<file path="src/rtl/frame_detection.sv">
// Delay-and-correlate OFDM short-preamble detector; samples pass through with 4-cycle latency.
// Define FD_ENERGY_GATE_EN to also require window energy P >= PWR_MIN before a cycle qualifies.
module frame_detection #(
   parameter int LAG       = 16,
   parameter int WIN       = 16,
   parameter int THR       = 6,
   parameter int HOLD      = 24,
   parameter int FRAME_LEN = 640,
   parameter int PWR_MIN   = 64
) (
   input  logic              Clk,
   input  logic              Rst,
   input  logic signed [7:0] bitInR,
   input  logic signed [7:0] bitInI,
   output logic              FrameEnable,
   output logic signed [7:0] bitOutR,
   output logic signed [7:0] bitOutI
);

   localparam int LAT      = 4;
   localparam int FILL_MAX = LAG + WIN + 1;
   localparam int FILL_W   = $clog2(FILL_MAX + 1);
   localparam int RUN_W    = ($clog2(HOLD + 1) > 5) ? $clog2(HOLD + 1) : 5;
   localparam int FRM_W    = $clog2(FRAME_LEN);

   typedef enum logic [1:0] {
      IDLE  = 2'd0,
      FRAME = 2'd1,
      REARM = 2'd2
   } state_t;

   logic signed [7:0]  r_out_r [LAT];
   logic signed [7:0]  r_out_i [LAT];
   logic signed [7:0]  r_dly_r [LAG];
   logic signed [7:0]  r_dly_i [LAG];
   logic signed [16:0] r_pr;
   logic signed [16:0] r_pi;
   logic [15:0]        r_e;
   logic signed [16:0] r_hist_pr [WIN];
   logic signed [16:0] r_hist_pi [WIN];
   logic [15:0]        r_hist_e  [WIN];
   logic signed [20:0] r_cr;
   logic signed [20:0] r_ci;
   logic [20:0]        r_p;
   logic [FILL_W-1:0]  r_fill;
   logic [RUN_W-1:0]   r_run_cnt;
   logic [FRM_W-1:0]   r_frm_cnt;
   state_t             r_state;

   logic signed [16:0] w_xr, w_xi, w_yr, w_yi;
   logic signed [16:0] w_pr, w_pi, w_esq;
   logic [15:0]        w_e;
   logic signed [21:0] w_cr22, w_ci22;
   logic [21:0]        w_abs_cr, w_abs_ci, w_m;
   logic [24:0]        w_lhs, w_rhs;
   logic               w_trusted;
   logic               w_qual;
   state_t             w_state_next;

   // NOTE: every register below uses non-blocking assignment so all stages see pre-edge values.
   always_ff @(posedge Clk) begin
      if (Rst) begin
         for (int k = 0; k < LAT; k++) begin
            r_out_r[k] <= '0;
            r_out_i[k] <= '0;
         end
      end else begin
         r_out_r[0] <= bitInR;
         r_out_i[0] <= bitInI;
         for (int k = 1; k < LAT; k++) begin
            r_out_r[k] <= r_out_r[k-1];
            r_out_i[k] <= r_out_i[k-1];
         end
      end
   end

   assign bitOutR = r_out_r[LAT-1];
   assign bitOutI = r_out_i[LAT-1];

   // NOTE: the delay line and histories are reset explicitly so detection restarts from an empty window.
   always_ff @(posedge Clk) begin
      if (Rst) begin
         for (int k = 0; k < LAG; k++) begin
            r_dly_r[k] <= '0;
            r_dly_i[k] <= '0;
         end
      end else begin
         r_dly_r[0] <= bitInR;
         r_dly_i[0] <= bitInI;
         for (int k = 1; k < LAG; k++) begin
            r_dly_r[k] <= r_dly_r[k-1];
            r_dly_i[k] <= r_dly_i[k-1];
         end
      end
   end

   // p(n) = x(n) * conj(x(n-LAG)), e(n) = |x(n-LAG)|^2
   always_comb begin
      w_xr  = 17'(bitInR);
      w_xi  = 17'(bitInI);
      w_yr  = 17'(r_dly_r[LAG-1]);
      w_yi  = 17'(r_dly_i[LAG-1]);
      w_pr  = w_xr * w_yr + w_xi * w_yi;
      w_pi  = w_xi * w_yr - w_xr * w_yi;
      w_esq = w_yr * w_yr + w_yi * w_yi;
      w_e   = 16'(w_esq);
   end

   always_ff @(posedge Clk) begin
      if (Rst) begin
         r_pr <= '0;
         r_pi <= '0;
         r_e  <= '0;
      end else begin
         r_pr <= w_pr;
         r_pi <= w_pi;
         r_e  <= w_e;
      end
   end

   always_ff @(posedge Clk) begin
      if (Rst) begin
         for (int k = 0; k < WIN; k++) begin
            r_hist_pr[k] <= '0;
            r_hist_pi[k] <= '0;
            r_hist_e[k]  <= '0;
         end
         r_cr <= '0;
         r_ci <= '0;
         r_p  <= '0;
      end else begin
         r_hist_pr[0] <= r_pr;
         r_hist_pi[0] <= r_pi;
         r_hist_e[0]  <= r_e;
         for (int k = 1; k < WIN; k++) begin
            r_hist_pr[k] <= r_hist_pr[k-1];
            r_hist_pi[k] <= r_hist_pi[k-1];
            r_hist_e[k]  <= r_hist_e[k-1];
         end
         r_cr <= r_cr + 21'(r_pr) - 21'(r_hist_pr[WIN-1]);
         r_ci <= r_ci + 21'(r_pi) - 21'(r_hist_pi[WIN-1]);
         r_p  <= r_p + 21'(r_e) - 21'(r_hist_e[WIN-1]);
      end
   end

   // Counts accepted samples; sums become trustworthy once LAG+WIN samples feed the current window.
   always_ff @(posedge Clk) begin
      if (Rst) begin
         r_fill <= '0;
      end else if (r_fill != FILL_W'(FILL_MAX)) begin
         r_fill <= r_fill + 1'b1;
      end
   end

   always_comb begin
      w_cr22    = 22'(r_cr);
      w_ci22    = 22'(r_ci);
      w_abs_cr  = w_cr22[21] ? 22'(-w_cr22) : 22'(w_cr22);
      w_abs_ci  = w_ci22[21] ? 22'(-w_ci22) : 22'(w_ci22);
      w_m       = w_abs_cr + w_abs_ci;
      w_lhs     = {w_m, 3'b000};
      w_rhs     = 25'(r_p) * 25'(THR);
      w_trusted = (r_fill == FILL_W'(FILL_MAX));
`ifdef FD_ENERGY_GATE_EN
      w_qual    = w_trusted && (r_p != '0) && (w_lhs >= w_rhs) && (r_p >= 21'(PWR_MIN));
`else
      w_qual    = w_trusted && (r_p != '0) && (w_lhs >= w_rhs);
`endif
   end

   always_ff @(posedge Clk) begin
      if (Rst) begin
         r_state <= IDLE;
      end else begin
         r_state <= w_state_next;
      end
   end

   always_comb begin
      w_state_next = r_state;
      case (r_state)
         IDLE:    if (w_qual && (r_run_cnt == RUN_W'(HOLD - 1))) w_state_next = FRAME;
         FRAME:   if (r_frm_cnt == FRM_W'(FRAME_LEN - 1))       w_state_next = REARM;
         REARM:   if (!w_qual)                                   w_state_next = IDLE;
         default: w_state_next = IDLE;
      endcase
   end

   always_ff @(posedge Clk) begin
      if (Rst || (r_state != IDLE) || !w_qual) begin
         r_run_cnt <= '0;
      end else begin
         r_run_cnt <= r_run_cnt + 1'b1;
      end
   end

   always_ff @(posedge Clk) begin
      if (Rst || (r_state != FRAME)) begin
         r_frm_cnt <= '0;
      end else begin
         r_frm_cnt <= r_frm_cnt + 1'b1;
      end
   end

   always_comb begin
      FrameEnable = (r_state == FRAME);
   end

endmodule

</file>
<file path="config.mk">
export PLATFORM = ihp-sg13g2
export DESIGN_NAME = frame_detection
export DESIGN_NICKNAME = d
export VERILOG_FILES = /design/src/rtl/frame_detection.sv
export SDC_FILE = /design/constraint.sdc
export NUM_CORES = 2
export LEC_CHECK = 0
export BUFFER_PORTS_ARGS = -buffer_cell sg13g2_buf_2
export CORE_MARGIN = 25
export CORE_UTILIZATION = 59
export CTS_BUF_LIST = sg13g2_buf_8
export CTS_CLUSTER_DIAMETER = 50
export DETAILED_ROUTE_END_ITERATION = 12
export PLACE_DENSITY = 0.78
export SLEW_MARGIN = 0
export SYNTH_ARGS = -nofsm -noshare
export SYNTH_HDL_FRONTEND = slang
export SYNTH_SLANG_ARGS = --single-unit
export TNS_END_PERCENT = 10
</file>
<file path="constraint.sdc">
create_clock -name Clk -period 3.93 [get_ports Clk]
set_clock_uncertainty 0.15 [all_clocks]
set_input_delay 0.393 -clock Clk [delete_from_list [all_inputs] [get_ports Clk]]
set_output_delay 0.393 -clock Clk [all_outputs]
set_load 0.02 [all_outputs]
</file>
==> impl_metrics.env <==
export IMPL_max_clock_freq_mhz=261
export IMPL_fp_dieArea_um2=254000
export IMPL_leakagePower_uw=4.86
export IMPL_critical_path_peak_fanout=8
export IMPL_most_used_standard_cell_by_instance_count_after_synthesis="dfrbpq_1"
export IMPL_clk_transition_reported_paths_ns=0.03
export IMPL_firstDrtPassIters=5
export IMPL_first_global_vias=50500
export IMPL_setup_viol_count_final=0
export IMPL_metal2_length_um=108000
export IMPL_std_cell_rows=119
export IMPL_setup_total_negative_slack_ns=0
export IMPL_max_vdd_ir_drop_v=0.00631
export IMPL_gate_count_of_the_mapped_netlist=7733
export IMPL_class_of_the_most_critical_hold_timing_path="reg2reg"
export IMPL_sw_frac_of_total=0.158
export IMPL_drt_iter0_markers=3824
export IMPL_detailroute_wirelength_metal3_um=85500
export IMPL_clock_tree_buffer_depth=4
export IMPL_finalHoldViolations=0
export IMPL_synth_yosys_warnings=1
export IMPL_crit_path_end_kind="register"
export IMPL_track_usage=0.102
export IMPL_post_synth_most_frequent_cells="dfrbpq_1 (1175), nor2b_1 (1112), xnor2_1 (766)"
export IMPL_seq_area_um2=57600
export IMPL_filler_cell_count_in_the_final_layout=9726
export IMPL_place_hpwl_um=163000
export IMPL_grt_first_pass_wirelength_um=324000
export IMPL_critical_path_class="in2reg"
export IMPL_design_final_nets=9452
export IMPL_comb_power_share=0.053
export IMPL_detail_route_drc_violations=0
export IMPL_clock_tree_htree_level_count=5
export IMPL_die_w_um=504
export IMPL_syn_area_um2=122000
export IMPL_tightestPinTransition_ns=0.420
export IMPL_finalWorstPathRequiredPeriod_ns=3.83
export IMPL_status="finished, violations left"
export IMPL_ff2ff_setup_slack_ns=0.11
export IMPL_layout_core_utilization=0.675
export IMPL_ys_seq_elements=1175
export IMPL_reg2regPathDepth=34
export IMPL_place_gp_congestion=0.516
export IMPL_start_util=0.597
export IMPL_timing_final_max_slew_violations=0
export IMPL_core_area_um2=204000
export IMPL_n_antenna_cell=0
export IMPL_multi_input_area_um2=56400
export IMPL_tritoncts_num_buffers=212
export IMPL_yosys_cell_types_count=38
export IMPL_synth_area_top_cells="dfrbpq_1 (47%), xnor2_1 (9.1%), nor2b_1 (8.3%)"
export IMPL_p_seq_frac=0.655
export IMPL_insertion_delay_ns=0.48
export IMPL_power_per_cell_area_nw_per_um2=181
export IMPL_drive_above_1_share=0.0576
export IMPL_wl_per_cell_um=21.9
export IMPL_globalRouteOverflowTotal=0
export IMPL_worstSetupStartpointType="input pin"
export IMPL_p_int_uw=21000
export IMPL_post_synth_top_area_fraction=0.472
export IMPL_timing_critical_path_arrival_ns=4.03
export IMPL_antenna_violating_nets_post_route=0
export IMPL_maxCapViolCount=0
export IMPL_tap_cell_count=0
export IMPL_dr_total_vias=52800
export IMPL_clock_sink_count=1175
export IMPL_worstHoldPathCells=1
export IMPL_synth_area_leader_cell="dfrbpq_1"
export IMPL_relSlewSlack=0.832
export IMPL_count_of_buffers_from_port_buffering=34
export IMPL_worst_hold_slack_ns=0.0941
export IMPL_tritoncts="done"
export IMPL_period_share=0.974
export IMPL_clock_power_share=0.292
export IMPL_share_of_synthesized_area_occupied_by_flip_flops_and_latches=0.472
export IMPL_vias_per_cell=5.58
export IMPL_timing_critical_path_required_ns=4.13
export IMPL_min_delay_start="r_hist_e[4][5]"
export IMPL_die_h_um=504
export IMPL_drv_fanout=1
export IMPL_unrepaired_setup_endpoints_after_global_routing="true"
export IMPL_io_pins=35
export IMPL_violations="max-fanout violations"
export IMPL_maximum_number_of_pins_on_one_net_before_global_route_repair=17
export IMPL_critical_path_reg2reg_startpoint="r_dly_i[1][58]"
export IMPL_post_detailed_routing_wire_length_um=208000
export IMPL_worstReg2RegEnd="r_pi[6]"
export IMPL_clk_root_buffer_cell="buf_8"
export IMPL_most_used_flip_flop_cell_after_synthesis="dfrbpq_1"
export IMPL_syn_area_per_cell_um2=15.8
export IMPL_p_switching_uw=3950
export IMPL_initial_antenna_violation_count=2
export IMPL_area_delta_synth_final_pct=13.1
export IMPL_worst_hold_endpoint="r_hist_e[4][21]"
export IMPL_total_length_of_routed_metal4_wires_um=14000
-- per-layer routing --
layer	share of wire	up-vias	global-route usage
Metal5	0.00085	-	0
Metal4	0.067	27	0.00428
Metal3	0.41	2070	0.156
Metal2	0.52	22700	0.256
Metal1	-	28100	-
-- logic make-up (layout without fill, tap and decap cells) --
| logic type | Yosys count | after routing | synth area share |
|---|---|---|---|
| xor gates and xnor gates | 1011 | 1011 | 0.120 |
| buffers and inverters | 949 | 1514 | 0.0671 |
| muxes | 41 | 41 | 0.00611 |
| and+or+nand+nor | 3240 | 3240 | 0.226 |
| other | 1 | 1175 | 0.0000596 |
| AOI/OAI and AO/OA | 1316 | 1316 | 0.108 |
| DFF | 1175 | 1175 | 0.472 |
-- critical path: stages --
cell and delay (ns):
dlygate4sd3_1 0.34, buf_2 0.12, buf_8 0.11, buf_1 0.18, buf_1 0.21, buf_1 0.18
nand2b_1 0.12, o21ai_1 0.06, a22oi_1 0.10, o21ai_1 0.08, nand2_1 0.05, nand2_1 0.17
xnor2_1 0.18, xor2_1 0.16, xnor2_1 0.13, xor2_1 0.15, nand2b_1 0.08, a21o_1 0.14
a221oi_1 0.20, xor2_1 0.25, a221oi_1 0.08, a221oi_1 0.20, o21ai_1 0.14, a21o_1 0.15
a21oi_2 0.05
-- layout by cell type (no fill, tap or decap), drive strengths merged, types with 101 or more instances in the layout --
cell,count
dfrbpq,1175
nand2b,164
xor2,245
a21o,120
buf,1304
inv,205
o21ai,575
and2,130
nor3,101
tiehi,1175
nand2,729
a21oi,375
nand3,114
xnor2,766
nor2,599
or2,114
nor2b,1114
a22oi,168
-- registers in the layout, indices dropped and copies added, names as in the netlist --
| signal | cells |
|---|---|
| r_cr | 21 |
| r_frm_cnt | 10 |
| r_pi | 16 |
| r_run_cnt | 5 |
| r_out_i | 14 |
| r_p | 21 |
| r_state | 2 |
| r_fill | 6 |
| r_hist_pi | 256 |
| r_e | 16 |
| r_pr | 17 |
| r_ci | 21 |
| r_hist_e | 256 |
| r_out_r | 21 |
| r_dly_i | 114 |
| r_hist_pr | 272 |
| r_dly_r | 107 |
-- worst max path at each step --
stage | endpoint | startpoint | slack, ns
detailed placement | r_pi[15] | bitInR[2] | -0.07
global route | r_pi[6] | r_dly_r[1][57] | -0.30
CTS | r_cr[20] | r_pr[5] | -0.03
global placement | r_pi[15] | bitInR[2] | -0.05
floorplan | r_pr[16] | bitInI[7] | 0.39
finish | r_pr[16] | bitInI[6] | 0.10
-- power by group through the flow --
stage | clock network [µW] | registers (µW) | logic (µW)
after global routing | 7860 | 16300 | 1470
after global placement | 0 | 16500 | 1200
after CTS | 7410 | 16300 | 1250
after floorplan | 0 | 16500 | 1060
after detailed placement | 0 | 16500 | 1240
final | 7290 | 16300 | 1320
-- repair_timing --
action                                 CTS  global route
hold buffers                             2             3
endpoints found under the hold margin    3             3
pin swaps                                1           166
setup endpoints to repair                3            34
setup buffers                            2           168
gates resized for setup                  0           122
-- area by class of cell --
type / count / share of cell area
inverter: 176 / 0.00702
clock inverter: 29 / 0.00211
tie: 1175 / 0.0619
multi-input combinational: 5608 / 0.409
clock buffer: 223 / 0.0382
sequential: 1175 / 0.418
timing repair buffer: 1086 / 0.0641
-- per-stage QoR --
| stage | instance area, µm² | std cells | total power (µW) | setup WS (ns) |
|---|---|---|---|---|
| after floorplan | 130000 | 8907 | 17500 | 0.392 |
| after global placement | 130000 | 9045 | 17700 | -0.0545 |
| after detailed placement | 130000 | 9045 | 17700 | -0.0749 |
| after CTS | 136000 | 9301 | 25000 | -0.0279 |
| after global routing | 138000 | 9472 | 25700 | -0.296 |
| final | 138000 | 9472 | 25000 | 0.102 |
(Power assumes the default switching activity.)
